[src/rtl/gru_step_sequencer_if.sv]
`default_nettype none
// +----------------------------------------------------------------------------+
// | gru_step_sequencer_if                                                      |
// | Control/address bundle between the GRU step sequencer and its datapath.    |
// | Optional: GRU_STALL_CNT_EN adds stall_cnt.                                 |
// | Revision: 1.0                                                              |
// +----------------------------------------------------------------------------+
interface gru_step_sequencer_if #(
    parameter int AW = 16,
    parameter int IW = 8
);
    logic          start;
    logic          busy;
    logic          done;
    logic          mac_clr;
    logic          mac_en;
    logic          mac_sel;
    logic [1:0]    gate;
    logic [IW-1:0] neuron;
    logic [IW-1:0] x_idx;
    logic [AW-1:0] bias_addr;
    logic [AW-1:0] w_addr;
    logic          act_valid;
    logic          act_ready;
    logic          state_we;
`ifdef GRU_STALL_CNT_EN
    logic [15:0]   stall_cnt;
`endif

    modport master (
        input  start, act_ready,
        output busy, done, mac_clr, mac_en, mac_sel, gate, neuron, x_idx,
               bias_addr, w_addr, act_valid, state_we
`ifdef GRU_STALL_CNT_EN
        , output stall_cnt
`endif
    );

    modport slave (
        output start, act_ready,
        input  busy, done, mac_clr, mac_en, mac_sel, gate, neuron, x_idx,
               bias_addr, w_addr, act_valid, state_we
`ifdef GRU_STALL_CNT_EN
        , input stall_cnt
`endif
    );
endinterface
`default_nettype wire

[src/rtl/gru_step_sequencer.sv]
`default_nettype none
// +----------------------------------------------------------------------------+
// | gru_step_sequencer                                                         |
// | Walks gates Z, R, H neuron by neuron: bias load, input MACs, recurrent     |
// | MACs, activation handshake. Optional: GRU_STALL_CNT_EN adds stall_cnt.     |
// | Revision: 1.0                                                              |
// +----------------------------------------------------------------------------+
module gru_step_sequencer #(
    parameter int NB_INPUTS  = 24,
    parameter int NB_NEURONS = 24,
    parameter int AW         = 16,
    parameter int IW         = 8
) (
    input  wire logic            clk,
    input  wire logic            rst_n,
    gru_step_sequencer_if.master bus
);
    typedef enum logic [2:0] {
        ST_IDLE    = 3'd0,
        ST_BIAS    = 3'd1,
        ST_IN_MAC  = 3'd2,
        ST_REC_MAC = 3'd3,
        ST_ACT     = 3'd4,
        ST_DONE    = 3'd5
    } state_t;

    localparam logic [IW-1:0] c_m_last = IW'(NB_INPUTS - 1);
    localparam logic [IW-1:0] c_n_last = IW'(NB_NEURONS - 1);
    localparam logic [AW-1:0] c_n      = AW'(NB_NEURONS);
    localparam logic [AW-1:0] c_row    = AW'(3 * NB_NEURONS);

    state_t        r_state,  w_state_nxt;
    logic [1:0]    r_gate,   w_gate_nxt;
    logic [IW-1:0] r_neuron, w_neuron_nxt;
    logic [IW-1:0] r_j,      w_j_nxt;
    logic [AW-1:0] r_bias_addr, w_bias_nxt;
    logic [AW-1:0] r_w_addr,    w_waddr_nxt;
    logic          w_handshake;

    assign w_handshake = (r_state == ST_ACT) && bus.act_ready;

    always_ff @(posedge clk or negedge rst_n) begin
        if (!rst_n) begin
            r_state     <= ST_IDLE;
            r_gate      <= 2'd0;
            r_neuron    <= '0;
            r_j         <= '0;
            r_bias_addr <= '0;
            r_w_addr    <= '0;
        end else begin
            r_state     <= w_state_nxt;
            r_gate      <= w_gate_nxt;
            r_neuron    <= w_neuron_nxt;
            r_j         <= w_j_nxt;
            r_bias_addr <= w_bias_nxt;
            r_w_addr    <= w_waddr_nxt;
        end
    end

    always_comb begin
        w_state_nxt  = r_state;
        w_gate_nxt   = r_gate;
        w_neuron_nxt = r_neuron;
        w_j_nxt      = r_j;
        case (r_state)
            ST_IDLE: begin
                if (bus.start) begin
                    w_state_nxt  = ST_BIAS;
                    w_gate_nxt   = 2'd0;
                    w_neuron_nxt = '0;
                    w_j_nxt      = '0;
                end
            end
            ST_BIAS: begin
                w_state_nxt = ST_IN_MAC;
                w_j_nxt     = '0;
            end
            ST_IN_MAC: begin
                if (r_j == c_m_last) begin
                    w_state_nxt = ST_REC_MAC;
                    w_j_nxt     = '0;
                end else begin
                    w_j_nxt = r_j + 1'b1;
                end
            end
            ST_REC_MAC: begin
                // j stays at N-1 through ACT so w_addr is held for the handshake
                if (r_j == c_n_last) begin
                    w_state_nxt = ST_ACT;
                end else begin
                    w_j_nxt = r_j + 1'b1;
                end
            end
            ST_ACT: begin
                if (bus.act_ready) begin
                    w_j_nxt = '0;
                    if (r_neuron == c_n_last) begin
                        w_neuron_nxt = '0;
                        if (r_gate == 2'd2) begin
                            w_gate_nxt  = 2'd0;
                            w_state_nxt = ST_DONE;
                        end else begin
                            w_gate_nxt  = r_gate + 2'd1;
                            w_state_nxt = ST_BIAS;
                        end
                    end else begin
                        w_neuron_nxt = r_neuron + 1'b1;
                        w_state_nxt  = ST_BIAS;
                    end
                end
            end
            ST_DONE: begin
                w_state_nxt = ST_IDLE;
            end
            default: begin
                w_state_nxt  = ST_IDLE;
                w_gate_nxt   = 2'd0;
                w_neuron_nxt = '0;
                w_j_nxt      = '0;
            end
        endcase
        w_bias_nxt  = AW'(w_gate_nxt) * c_n + AW'(w_neuron_nxt);
        w_waddr_nxt = AW'(w_j_nxt) * c_row + w_bias_nxt;
    end

    assign bus.busy      = (r_state == ST_BIAS) || (r_state == ST_IN_MAC) ||
                           (r_state == ST_REC_MAC) || (r_state == ST_ACT);
    assign bus.done      = (r_state == ST_DONE);
    assign bus.mac_clr   = (r_state == ST_BIAS);
    assign bus.mac_en    = (r_state == ST_IN_MAC) || (r_state == ST_REC_MAC);
    assign bus.mac_sel   = (r_state == ST_REC_MAC);
    assign bus.gate      = r_gate;
    assign bus.neuron    = r_neuron;
    assign bus.x_idx     = bus.mac_en ? r_j : '0;
    assign bus.bias_addr = r_bias_addr;
    assign bus.w_addr    = r_w_addr;
    assign bus.act_valid = (r_state == ST_ACT);
    assign bus.state_we  = w_handshake && (r_gate == 2'd2);

`ifdef GRU_STALL_CNT_EN
    logic [15:0] r_stall_cnt;

    always_ff @(posedge clk or negedge rst_n) begin
        if (!rst_n) begin
            r_stall_cnt <= 16'd0;
        end else if ((r_state == ST_IDLE) && bus.start) begin
            r_stall_cnt <= 16'd0;
        end else if ((r_state == ST_ACT) && !bus.act_ready && (r_stall_cnt != 16'hFFFF)) begin
            r_stall_cnt <= r_stall_cnt + 16'd1;
        end
    end

    assign bus.stall_cnt = r_stall_cnt;
`endif
endmodule
`default_nettype wire

[src/flat_wrapper.sv]
// flat-port wrapper written by rule: the top's interface ports become plain ports
module gru_step_sequencer_flat 
#(
    parameter int NB_INPUTS  = 24,
    parameter int NB_NEURONS = 24,
    parameter int AW         = 16,
    parameter int IW         = 8
)
  (clk, rst_n, bus_start, bus_act_ready, bus_busy, bus_done, bus_mac_clr, bus_mac_en, bus_mac_sel, bus_gate, bus_neuron, bus_x_idx, bus_bias_addr, bus_w_addr, bus_act_valid, bus_state_we);
  gru_step_sequencer_if #(.AW(AW), .IW(IW)) bus_i ();
  input  wire logic clk;
  input  wire logic rst_n;
  input wire logic [$bits(bus_i.start)-1:0] bus_start;
  input wire logic [$bits(bus_i.act_ready)-1:0] bus_act_ready;
  output wire logic [$bits(bus_i.busy)-1:0] bus_busy;
  output wire logic [$bits(bus_i.done)-1:0] bus_done;
  output wire logic [$bits(bus_i.mac_clr)-1:0] bus_mac_clr;
  output wire logic [$bits(bus_i.mac_en)-1:0] bus_mac_en;
  output wire logic [$bits(bus_i.mac_sel)-1:0] bus_mac_sel;
  output wire logic [$bits(bus_i.gate)-1:0] bus_gate;
  output wire logic [$bits(bus_i.neuron)-1:0] bus_neuron;
  output wire logic [$bits(bus_i.x_idx)-1:0] bus_x_idx;
  output wire logic [$bits(bus_i.bias_addr)-1:0] bus_bias_addr;
  output wire logic [$bits(bus_i.w_addr)-1:0] bus_w_addr;
  output wire logic [$bits(bus_i.act_valid)-1:0] bus_act_valid;
  output wire logic [$bits(bus_i.state_we)-1:0] bus_state_we;
  assign bus_i.start = bus_start;
  assign bus_i.act_ready = bus_act_ready;
  assign bus_busy = bus_i.busy;
  assign bus_done = bus_i.done;
  assign bus_mac_clr = bus_i.mac_clr;
  assign bus_mac_en = bus_i.mac_en;
  assign bus_mac_sel = bus_i.mac_sel;
  assign bus_gate = bus_i.gate;
  assign bus_neuron = bus_i.neuron;
  assign bus_x_idx = bus_i.x_idx;
  assign bus_bias_addr = bus_i.bias_addr;
  assign bus_w_addr = bus_i.w_addr;
  assign bus_act_valid = bus_i.act_valid;
  assign bus_state_we = bus_i.state_we;
  gru_step_sequencer #(.NB_INPUTS(NB_INPUTS), .NB_NEURONS(NB_NEURONS), .AW(AW), .IW(IW)) u_core (.clk(clk), .rst_n(rst_n), .bus(bus_i));
endmodule
[config.mk]
export PLATFORM = asap7
export DESIGN_NAME = gru_step_sequencer_flat
export DESIGN_NICKNAME = d
export VERILOG_FILES = /design/src/rtl/gru_step_sequencer_if.sv /design/src/rtl/gru_step_sequencer.sv /design/src/flat_wrapper.sv
export SDC_FILE = /design/constraint.sdc
export NUM_CORES = 1
export LEC_CHECK = 0
export ABC_AREA = 1
export BUFFER_PORTS_ARGS = -buffer_cell BUFx2_ASAP7_75t_R
export CAP_MARGIN = 0
export CORE_MARGIN = 1.2
export CORE_UTILIZATION = 53
export CORNER = BC
export CTS_BUF_LIST = BUFx8_ASAP7_75t_R
export DETAILED_ROUTE_END_ITERATION = 16
export PLACE_DENSITY = 0.81
export SLEW_MARGIN = 40
export SYNTH_ARGS = -nofsm -noshare
export SYNTH_HDL_FRONTEND = slang
export SYNTH_SLANG_ARGS = --single-unit
[constraint.sdc]
# times in ps, capacitances in fF
create_clock -name clk -period 460 [get_ports clk]
set_input_delay 46 -clock clk [delete_from_list [all_inputs] [get_ports clk]]
set_output_delay 46 -clock clk [all_outputs]
set_load 3 [all_outputs]
==> results of run 1 <==
## flip-flops by register name, indices dropped and copies added, names as in the netlist
name	cells
u_core.bus.w_addr	12
u_core.bus.neuron	8
u_core.r_j	8
u_core.bus.bias_addr	6
u_core.r_state	3
u_core.bus.gate	2
## final timing paths
path,startpoint,to,slack [ps],cells after the start
min in group clk,bus_act_ready,u_core.bus.neuron[1]$_DFF_PN0_,41,3
max in group asynchronous,rst_n,u_core.bus.neuron[3]$_DFF_PN0_,397,1
hold reg to reg,u_core.r_j[7]$_DFF_PN0_,u_core.r_j[7]$_DFF_PN0_,60,2
hold / removal,rst_n,u_core.r_state[0]$_DFFE_PN0P_,23,1
setup / recovery,u_core.bus.neuron[4]$_DFF_PN0_,u_core.bus.w_addr[12]$_DFF_PN0_,19,20
setup reg to reg,u_core.bus.neuron[4]$_DFF_PN0_,u_core.bus.w_addr[12]$_DFF_PN0_,19,20
## logic make-up (layout without fill, tap and decap cells)
kind of cell             Yosys count  after routing  synth area share
AND/OR/NAND/NOR                  103            103             0.256
flip-flops                        39             39             0.343
buffers and inverters            105            158             0.130
other                              2             47           0.00203
XOR/XNOR                          20             20            0.0748
adder cells (fa/ha/maj)           10             10            0.0440
AO/OA/AOI/OAI                     58             58             0.150
## timing repair
action / in CTS / in global routing
pin swaps: 1 / 4
hold endpoints to repair: 0 / 0
setup buffers: 1 / 6
endpoints found under the setup margin: 4 / 4
resized for setup: 0 / 0
## cell usage in the layout, fill, tap and decap left out, types with 3 or more instances in the layout
cell type,netlist,routed
INVx1,69,69
BUFx2,19,52
DFFASRHQNx1,39,39
TIEHIx1,1,39
NOR2x1,25,25
NAND2x1,21,21
XOR2x2,18,18
AOI21x1,18,18
AND3x1,16,16
AO21x1,14,14
BUFx3,1,14
OAI21x1,13,13
INVx2,11,12
AND2x2,10,10
NAND2x2,8,8
FAx1,8,8
TIELOx1,1,8
NOR2x2,7,7
AO32x1,6,6
NAND3x1,5,5
BUFx8,0,5
INVx4,3,3
## per-stage QoR
step                total power, mW  cells  hold WS, ps  cell area [um^2]  setup slack, ps
finish                        0.659    499         23.2              51.4             19.0
global route                  0.684    499         35.0              51.4            0.509
CTS                           0.651    493         32.9              50.9             10.8
detailed placement            0.551    484         59.5              49.7            -3.05
global placement              0.546    484         59.3              49.7             2.32
floorplan                     0.488    382         29.1              45.1             9.06
## cell type report
| type | instances | area, um^2 | area share |
|---|---|---|---|
| sequential | 39 | 14.8 | 0.287 |
| clock buffer | 5 | 0.875 | 0.0170 |
| clock inverter | 3 | 0.233 | 0.00454 |
| tie | 47 | 2.06 | 0.0400 |
| multi-input combinational | 191 | 22.6 | 0.440 |
| tap | 64 | 1.87 | 0.0363 |
| timing repair buffer | 66 | 5.02 | 0.0975 |
| inverter | 84 | 3.99 | 0.0777 |
## routing by layer
| metal | vias up | part of all wire | GRT usage |
|---|---|---|---|
| M4 | 42 | 0.078 | 0.0179 |
| M6 | 0 | 0 | 0 |
| M5 | 0 | 0.045 | 0.0263 |
| M7 | - | 0 | 0 |
| M3 | 151 | 0.53 | 0.155 |
| M2 | 1578 | 0.34 | 0.139 |
| M1 | 1140 | - | - |
## power by group
group / internal (mW) / switching [mW]
registers: 0.133 / 0.0216
logic: 0.166 / 0.237
clock network: 0.0528 / 0.0481
==> results.sh, run 1 <==
export IMPL_p_leak_nw=28.8
export IMPL_cts_reportedPaths_clkPinSlew_ps=13
export IMPL_fin_skew_ps=1.92
export IMPL_path_max_fanout=5
export IMPL_drt_first_iter_violations=53
export IMPL_grt_pass1_wl_um=1250
export IMPL_synth_area_leaders="DFFASRHQNx1 34%, INVx1 7.0%, XOR2x2 6.7%"
export IMPL_crit_family="simple AND/OR/NAND/NOR gates"
export IMPL_relSlewSlack=0.531
export IMPL_crit_required_ps=483
export IMPL_dr_pass1_iters=2
export IMPL_power_density_mw_per_mm2=12800
export IMPL_drt_total_wl_um=730
export IMPL_start_kind="flip-flop"
export IMPL_cp_slowest_stage_delay_ps=58
export IMPL_dieArea_um2=130
export IMPL_wl_m3_um=387
export IMPL_status="complete, no violations"
export IMPL_grt_overflow=0
export IMPL_start_util=0.556
export IMPL_arrival_ps=464
export IMPL_fin_crit_ps=441
export IMPL_cts_num_sinks=39
export IMPL_h_tree_depth=2
export IMPL_cts_tree="done"
export IMPL_wl_m4_um=57
export IMPL_viasPerCell=5.83
export IMPL_endpoint_kind="flip-flop"
export IMPL_synth_avg_cell_area_um2=0.128
export IMPL_n_antenna_cell=0
export IMPL_ant_nets=0
export IMPL_ys_warn_count=1
export IMPL_drive_above_1_share=0.336
export IMPL_detail_route_drc_violations=0
export IMPL_cts_buffers_inserted=5
export IMPL_rsz0062_at_grt="false"
export IMPL_yosysTopAreaCell="DFFASRHQNx1"
export IMPL_worstSkewPairLatency_ps=36
export IMPL_die_x_um=11.4
export IMPL_syn_inst=337
export IMPL_ios=61
export IMPL_ctsRootBufferMaster="BUFx8"
export IMPL_drv_slew=0
export IMPL_yosysMostFrequentCell="INVx1"
export IMPL_tightest_slew_ps=150
export IMPL_core_area_um2=77.4
export IMPL_syn_area_um2=43.1
export IMPL_crit_slowest_cell="DFFASRHQNx1"
export IMPL_area_growth_syn_to_layout_pct=19.4
export IMPL_synth_common_cells="69 x INVx1, 39 x DFFASRHQNx1, 25 x NOR2x1"
export IMPL_fin_tns_setup_ps=0
export IMPL_yosys_most_used_dff="DFFASRHQNx1"
export IMPL_path_class="flip-flop to flip-flop"
export IMPL_ctsHoldBuffers=0
export IMPL_die_y_um=11.4
export IMPL_fin_util=0.664
export IMPL_fmax_mhz=2270
export IMPL_place_congestion=0.536
export IMPL_wl_m2_um=250
export IMPL_rows=32
export IMPL_yosysUniqueCellTypes=40
export IMPL_fin_nets=446
export IMPL_post_dp_hpwl_um=605
export IMPL_path_buf_inv=4
export IMPL_port_buffers=52
export IMPL_cts_path_max_buffers=2
export IMPL_cpMostUsedCell="FAx1"
export IMPL_vdd_drop_max_mv=3.13
export IMPL_synth_seq_cells=39
export IMPL_dr_total_vias=2911
export IMPL_grt_pass1_vias=2838
export IMPL_grt_use_total=0.0700
export IMPL_path_cells="INVx4 -> NAND2x2 -> NOR2x1 -> NAND2x1 -> OAI21x1 -> NOR2x1 -> NOR2x1 -> XOR2x2 -> FAx1 -> INVx1 -> FAx1 -> INVx1 -> FAx1 -> INVx1 -> FAx1 -> OAI21x1 -> AOI21x1 -> NOR3x2 -> AND2x2 -> NOR2x2"
export IMPL_ys_seq_area_frac=0.343
export IMPL_min_path_type="primary input to async pin"
export IMPL_drv_cap=0
export IMPL_n_fill_cell=437
export IMPL_wl_per_cell_um=1.46
export IMPL_hold_viol=0
export IMPL_setup_viol=0
export IMPL_finalCritPeriodShare=0.959
export IMPL_yosys_area_top_type_share=0.343
export IMPL_async_flop_share=1.00
export IMPL_grt_max_degree=40
Power figures use the tool's default switching activity.
==> run 2, diff against run 1 <==
--- a/config.mk
+++ b/config.mk
@@ -9,11 +9,11 @@
 export BUFFER_PORTS_ARGS = -buffer_cell BUFx2_ASAP7_75t_R
 export CAP_MARGIN = 0
 export CORE_MARGIN = 1.2
-export CORE_UTILIZATION = 53
+export CORE_UTILIZATION = 50
 export CORNER = BC
 export CTS_BUF_LIST = BUFx8_ASAP7_75t_R
 export DETAILED_ROUTE_END_ITERATION = 16
-export PLACE_DENSITY = 0.81
+export PLACE_DENSITY = 0.77
 export SLEW_MARGIN = 40
 export SYNTH_ARGS = -nofsm -noshare
 export SYNTH_HDL_FRONTEND = slang
==> run 2 against run 1 <==
Power is 1.0% lower. Routed wire length is 0.41% higher. Register-to-register slack better by 4 ps. Flip-flop and latch count stayed put. Cell area is 0.23% lower. Clock skew hardly changed. Non-clock buffer count is 2 lower. Critical endpoint unchanged. Largest power group unchanged.
==> results.sh, run 2 (synthesis gave the netlist of run 1 again) <==
export IMPL_wl_per_cell_um=1.47
export IMPL_finalCritPeriodShare=0.950
export IMPL_grt_overflow=0
export IMPL_grt_use_total=0.0672
export IMPL_path_class="flip-flop to flip-flop"
export IMPL_place_area_um2=49.8
export IMPL_largest_reg_flops=12
export IMPL_reg2reg_from="u_core.bus.neuron[4]$_DFF_PN0_"
export IMPL_core_area_um2=82.3
export IMPL_stdcell_count=499
export IMPL_dieArea_um2=137
export IMPL_n_antenna_cell=0
export IMPL_final_cell_mix="69 x INVx1, 52 x BUFx2, 39 x DFFASRHQNx1, 39 x TIEHIx1, 25 x NOR2x1"
export IMPL_area_growth_syn_to_layout_pct=19.1
export IMPL_finish_instance_area_um2=51.3
export IMPL_ctsHoldBuffers=0
export IMPL_arrival_ps=460
export IMPL_min_path_type="primary input to async pin"
export IMPL_cpMostUsedCell="FAx1"
export IMPL_wl_m2_um=252
export IMPL_drv_cap=0
export IMPL_cts_tree="done"
export IMPL_viasPerCell=5.79
export IMPL_cts_resized=0
export IMPL_place_inst=486
export IMPL_drv_slew=0
export IMPL_post_dp_hpwl_um=610
export IMPL_relSlewSlack=0.569
export IMPL_timing_hold_ws_ps=27.7
export IMPL_cts_num_sinks=39
export IMPL_fmax_mhz=2290
export IMPL_crit_required_ps=483
export IMPL_wl_m4_um=62
export IMPL_r2r_end="u_core.bus.w_addr[12]$_DFF_PN0_"
export IMPL_wl_m3_um=390
export IMPL_h_tree_depth=2
export IMPL_status="complete, no violations"
export IMPL_drive_above_1_share=0.333
export IMPL_die_x_um=11.7
export IMPL_ff2ff_setup_slack_ps=23
export IMPL_worstSkewPairLatency_ps=37
export IMPL_worst_r2r_path_depth=21
export IMPL_cts_path_max_buffers=2
export IMPL_fin_skew_ps=1.96
export IMPL_cp_slowest_stage_delay_ps=53
export IMPL_detail_route_drc_violations=0
export IMPL_setup_viol=0
export IMPL_fin_crit_ps=437
export IMPL_tightest_slew_ps=138
export IMPL_vdd_drop_max_mv=3.06
export IMPL_layout_commonest_cell="INVx1"
export IMPL_start_util=0.524
export IMPL_power_density_mw_per_mm2=12700
export IMPL_crit_slowest_cell="DFFASRHQNx1"
export IMPL_cts_reportedPaths_clkPinSlew_ps=12
export IMPL_grt_pass1_vias=2798
export IMPL_cts_buffers_inserted=5
export IMPL_drt_total_wl_um=733
export IMPL_hold_viol=0
export IMPL_path_max_fanout=5
export IMPL_fin_util=0.624
export IMPL_path_cells="INVx4 -> NAND2x2 -> INVx2 -> NAND2x1 -> NOR2x1 -> NAND2x2 -> OAI21x1 -> NAND2x2 -> XOR2x2 -> FAx1 -> INVx1 -> FAx1 -> INVx1 -> FAx1 -> INVx1 -> FAx1 -> OAI21x1 -> AOI21x1 -> NOR3x2 -> AND2x2 -> NOR2x2"
export IMPL_rows=33
export IMPL_ios=61
export IMPL_die_y_um=11.7
export IMPL_ant_nets=0
export IMPL_endpoint_kind="flip-flop"
export IMPL_start_kind="flip-flop"
export IMPL_place_congestion=0.535
export IMPL_dr_total_vias=2887
export IMPL_drt_first_iter_violations=44
export IMPL_grt_max_degree=40
export IMPL_dr_pass1_iters=4
export IMPL_p_leak_nw=28.6
export IMPL_ctsRootBufferMaster="BUFx8"
export IMPL_rsz0062_at_grt="false"
export IMPL_port_buffers=52
export IMPL_grt_pass1_wl_um=1220
export IMPL_fin_nets=444
[run 2: final cells by class]
cell class	count	area, um^2
clock buffers	5	0.875
clock inverters	3	0.233
fillers	468	31.0
inverters	84	3.99
multi-input cells	191	22.6
flip-flops and latches	39	14.8
well taps	66	1.92
tie cells	47	2.06
repair buffers	64	4.84
[run 2: per-layer routing]
metal,global-route usage,share of wire,up-vias
M3,0.150,0.53,141
M6,0,0,0
M7,0,0,-
M2,0.135,0.34,1567
M1,-,-,1136
M4,0.0206,0.085,43
M5,0.0191,0.038,0
[run 2: worst max path at each step]
stage / start / endpoint / slack, ps / depth (start not counted)
floorplan: u_core.r_state[1]$_DFFE_PN0P_ / u_core.bus.w_addr[12]$_DFF_PN0_ / 9 / 17
global placement: u_core.r_state[0]$_DFFE_PN0P_ / u_core.bus.w_addr[12]$_DFF_PN0_ / 0.2 / 17
detailed placement: u_core.r_state[0]$_DFFE_PN0P_ / u_core.bus.w_addr[12]$_DFF_PN0_ / -7 / 17
CTS: u_core.r_state[0]$_DFFE_PN0P_ / u_core.bus.w_addr[12]$_DFF_PN0_ / 10 / 19
global route: u_core.r_state[1]$_DFFE_PN0P_ / u_core.bus.w_addr[12]$_DFF_PN0_ / 2 / 19
finish: u_core.bus.neuron[4]$_DFF_PN0_ / u_core.bus.w_addr[12]$_DFF_PN0_ / 23 / 21
[run 2: critical path, delay by kind of cell (launching register included)]
kind	cells	cell delay (ps)
buf+inv	5	66
xor+xnor	1	31
compound gates	3	46
simple gates	8	114
fa+ha+maj	4	108
flops	1	53
[run 2: what timing repair did]
action | in CTS | in global routing
hold endpoints to repair | 0 | 0
setup buffers | 1 | 4
setup endpoints to repair | 4 | 4
pin swaps | 1 | 1
[run 2: per-stage QoR]
| step | total power [mW] | worst slack (ps) | setup TNS (ps) |
|---|---|---|---|
| floorplan | 0.488 | 9.06 | 0 |
| finish | 0.652 | 22.8 | 0 |
| global placement | 0.547 | 0.228 | 0 |
| CTS | 0.652 | 10.3 | 0 |
| detailed placement | 0.551 | -6.51 | -13.7 |
| global route | 0.678 | 1.84 | 0 |
[run 2: report_power, final]
part           total, mW  switching [mW]  internal [mW]
clock              0.101          0.0479         0.0528
combinational      0.398           0.237          0.161
sequential         0.153          0.0205          0.133
==> run 3, diff against run 2 <==
--- a/config.mk
+++ b/config.mk
@@ -5,7 +5,7 @@
 export SDC_FILE = /design/constraint.sdc
 export NUM_CORES = 1
 export LEC_CHECK = 0
-export ABC_AREA = 1
+export ABC_AREA = 0
 export BUFFER_PORTS_ARGS = -buffer_cell BUFx2_ASAP7_75t_R
 export CAP_MARGIN = 0
 export CORE_MARGIN = 1.2
==> run 3 against run 2 <==
Synthesized area down 1.9%. Final cell count shrank 5.6%. Clock skew rose by 0.25 ps. Register-to-register slack got worse by 9 ps. Hold slack got worse by 3.0 ps. Core utilization down 0.97 points. First-iteration DRC count rose by 75%. Cell area is 2.7% lower. Critical endpoint unchanged. Largest cell class unchanged. Highest routed layer unchanged.
==> results.sh, run 3 <==
export IMPL_path_max_fanout=15
export IMPL_vdd_drop_max_mv=4.36
export IMPL_ff2ff_setup_slack_ps=14
export IMPL_cts_reportedPaths_clkPinSlew_ps=13
export IMPL_syn_inst=315
export IMPL_fin_util=0.614
export IMPL_ys_warn_count=1
export IMPL_rsz0062_at_grt="false"
export IMPL_syn_area_um2=42.3
export IMPL_die_y_um=11.6
export IMPL_largest_reg_flops=12
export IMPL_p_leak_nw=28.4
export IMPL_dr_pass1_iters=2
export IMPL_min_path_type="primary input to flip-flop"
export IMPL_routed_top_layer="M5"
export IMPL_async_flop_share=1.00
export IMPL_fin_nets=416
export IMPL_port_buffers=52
export IMPL_n_fill_cell=479
export IMPL_ctsRootBufferMaster="BUFx8"
export IMPL_viasPerCell=6.40
export IMPL_drt_first_iter_violations=77
export IMPL_finalCritPeriodShare=0.970
export IMPL_synth_seq_cells=39
export IMPL_place_congestion=0.554
export IMPL_ios=61
export IMPL_layout_commonest_cell="BUFx2"
export IMPL_p_seq_frac=0.230
export IMPL_finalPower_mw=0.627
export IMPL_synth_common_cells="51 x INVx1, 39 x DFFASRHQNx1, 20 x BUFx2"
export IMPL_ys_seq_area_frac=0.350
export IMPL_synth_area_leaders="DFFASRHQNx1 35%, XNOR2x2 5.3%, INVx1 5.3%"
export IMPL_wl_m2_um=268
export IMPL_path_class="flip-flop to flip-flop"
export IMPL_post_dp_hpwl_um=625
export IMPL_grt_use_total=0.0710
export IMPL_final_cell_mix="52 x BUFx2, 51 x INVx1, 39 x DFFASRHQNx1, 39 x TIEHIx1"
export IMPL_power_switching_mw=0.273
export IMPL_hold_viol=0
export IMPL_internal_power_mw=0.354
export IMPL_clkPwrFrac=0.170
export IMPL_cts_num_sinks=39
export IMPL_place_area_um2=48.6
export IMPL_detail_route_drc_violations=0
export IMPL_worstSkewPairLatency_ps=37
export IMPL_rows=33
export IMPL_relSlewSlack=0.605
export IMPL_grt_max_degree=40
export IMPL_drive_above_1_share=0.363
export IMPL_dieArea_um2=134
export IMPL_synth_avg_cell_area_um2=0.134
export IMPL_yosys_most_used_dff="DFFASRHQNx1"
export IMPL_grt_pass1_wl_um=1270
export IMPL_worst_r2r_path_depth=19
export IMPL_drt_total_wl_um=772
export IMPL_power_density_mw_per_mm2=12600
export IMPL_r2r_end="u_core.bus.w_addr[12]$_DFF_PN0_"
export IMPL_wl_per_cell_um=1.64
export IMPL_fin_crit_ps=446
export IMPL_yosysMostFrequentCell="INVx1"
export IMPL_dr_total_vias=3013
export IMPL_yosys_area_top_type_share=0.350
export IMPL_reg2reg_from="u_core.r_state[1]$_DFFE_PN0P_"
export IMPL_cts_tree="done"
export IMPL_crit_required_ps=483
export IMPL_finish_instance_area_um2=49.9
export IMPL_ctsHoldBuffers=0
export IMPL_fmax_mhz=2240
export IMPL_wl_m3_um=386
export IMPL_arrival_ps=469
export IMPL_tightest_slew_ps=126
export IMPL_setup_viol=0
export IMPL_h_tree_depth=2
export IMPL_start_kind="flip-flop"
export IMPL_p_comb_frac=0.600
export IMPL_grt_overflow=0
export IMPL_drv_cap=0
export IMPL_core_area_um2=81.3
export IMPL_critical_path_endpoint="u_core.bus.w_addr[12]$_DFF_PN0_"
export IMPL_n_antenna_cell=0
export IMPL_crit_path_start="u_core.r_state[1]$_DFFE_PN0P_"
export IMPL_status="complete, no violations"
export IMPL_fin_tns_setup_ps=0
export IMPL_area_growth_syn_to_layout_pct=18.1
export IMPL_drv_slew=0
export IMPL_wl_m4_um=93
export IMPL_cts_path_max_buffers=2
export IMPL_grt_pass1_vias=2774
export IMPL_die_x_um=11.6
export IMPL_yosysTopAreaCell="DFFASRHQNx1"
export IMPL_start_util=0.520
export IMPL_endpoint_kind="flip-flop"
export IMPL_power_switching_share=0.435
export IMPL_fin_skew_ps=2.22
export IMPL_yosysUniqueCellTypes=49
export IMPL_cts_buffers_inserted=5
export IMPL_ant_nets=0
## run 3: cell count changes after synthesis, moves of 10 or more
cell and change:
AOI21x1 -15, INVx1 -18, NOR2x1 -13, OR3x1 +10, XNOR2x2 +13, XOR2x2 -11
## run 3: worst min-delay path by stage
stage,endpoint,depth (start not counted),startpoint
final,u_core.r_state[2]$_DFFE_PN0P_,2,bus_act_ready
after global routing,u_core.r_state[2]$_DFFE_PN0P_,2,bus_act_ready
after CTS,u_core.r_state[2]$_DFFE_PN0P_,2,bus_act_ready
after detailed placement,u_core.bus.gate[1]$_DFF_PN0_,1,u_core.bus.gate[1]$_DFF_PN0_
after global placement,u_core.bus.gate[1]$_DFF_PN0_,1,u_core.bus.gate[1]$_DFF_PN0_
after floorplan,u_core.bus.bias_addr[3]$_DFF_PN0_,0,rst_n
## run 3: power by group through the flow
| stage | Sequential (mW) | Clock [mW] | Combinational [mW] |
|---|---|---|---|
| floorplan | 0.148 | 0 | 0.312 |
| detailed placement | 0.146 | 0 | 0.377 |
| finish | 0.144 | 0.107 | 0.376 |
| global route | 0.146 | 0.110 | 0.393 |
| CTS | 0.144 | 0.107 | 0.377 |
| global placement | 0.146 | 0 | 0.374 |
## run 3: layout make-up
cell class | count | area, um^2 | share of cell area
multi-input combinational | 187 | 22.2 | 0.445
tap | 66 | 1.92 | 0.0385
sequential | 39 | 14.8 | 0.296
timing repair buffer | 67 | 5.16 | 0.103
clock buffer | 6 | 1.05 | 0.0210
tie | 47 | 2.06 | 0.0412
inverter | 57 | 2.60 | 0.0520
clock inverter | 2 | 0.131 | 0.00263
## run 3: logic make-up after synthesis
group | after synthesis | share of synthesized area
xor gates and xnor gates | 26 | 0.100
other | 2 | 0.00207
buffers and inverters | 87 | 0.122
DFF | 39 | 0.350
adders and majority gates | 12 | 0.0514
and+or+nand+nor | 92 | 0.211
AOI/OAI and AO/OA | 57 | 0.163
## run 3: metrics by stage
step	std cells	setup slack, ps	hold WS (ps)
finish	471	14.0	24.6
CTS	469	6.27	24.9
global route	471	0.627	25.9
detailed placement	461	8.35	50.0
global placement	461	12.7	49.9
floorplan	360	2.98	29.1
## run 3: per-layer routing
| metal | track usage | up-vias |
|---|---|---|
| M1 | - | 1130 |
| M2 | 0.155 | 1679 |
| M3 | 0.145 | 177 |
| M4 | 0.0274 | 27 |
| M5 | 0.0188 | 0 |
| M6 | 0 | 0 |
| M7 | 0 | - |
## run 3: worst max-delay path, stage by stage (launching register included)
cell	delay, ps
DFFASRHQNx1	47
BUFx6f	20
INVx2	15
NAND2x2	20
INVx2	21
AOI211x1	22
OAI21x1	14
AND2x2	19
FAx1	38
INVx1	17
FAx1	17
INVx1	14
FAx1	14
INVx1	18
FAx1	18
INVx1	16
OA31x2	25
OA31x2	24
AND4x2	29
XOR2x1	15
## run 3: repair_timing
action,in CTS,in global routing
setup endpoints to repair,0,5
setup buffers,0,2
resized for setup,0,0
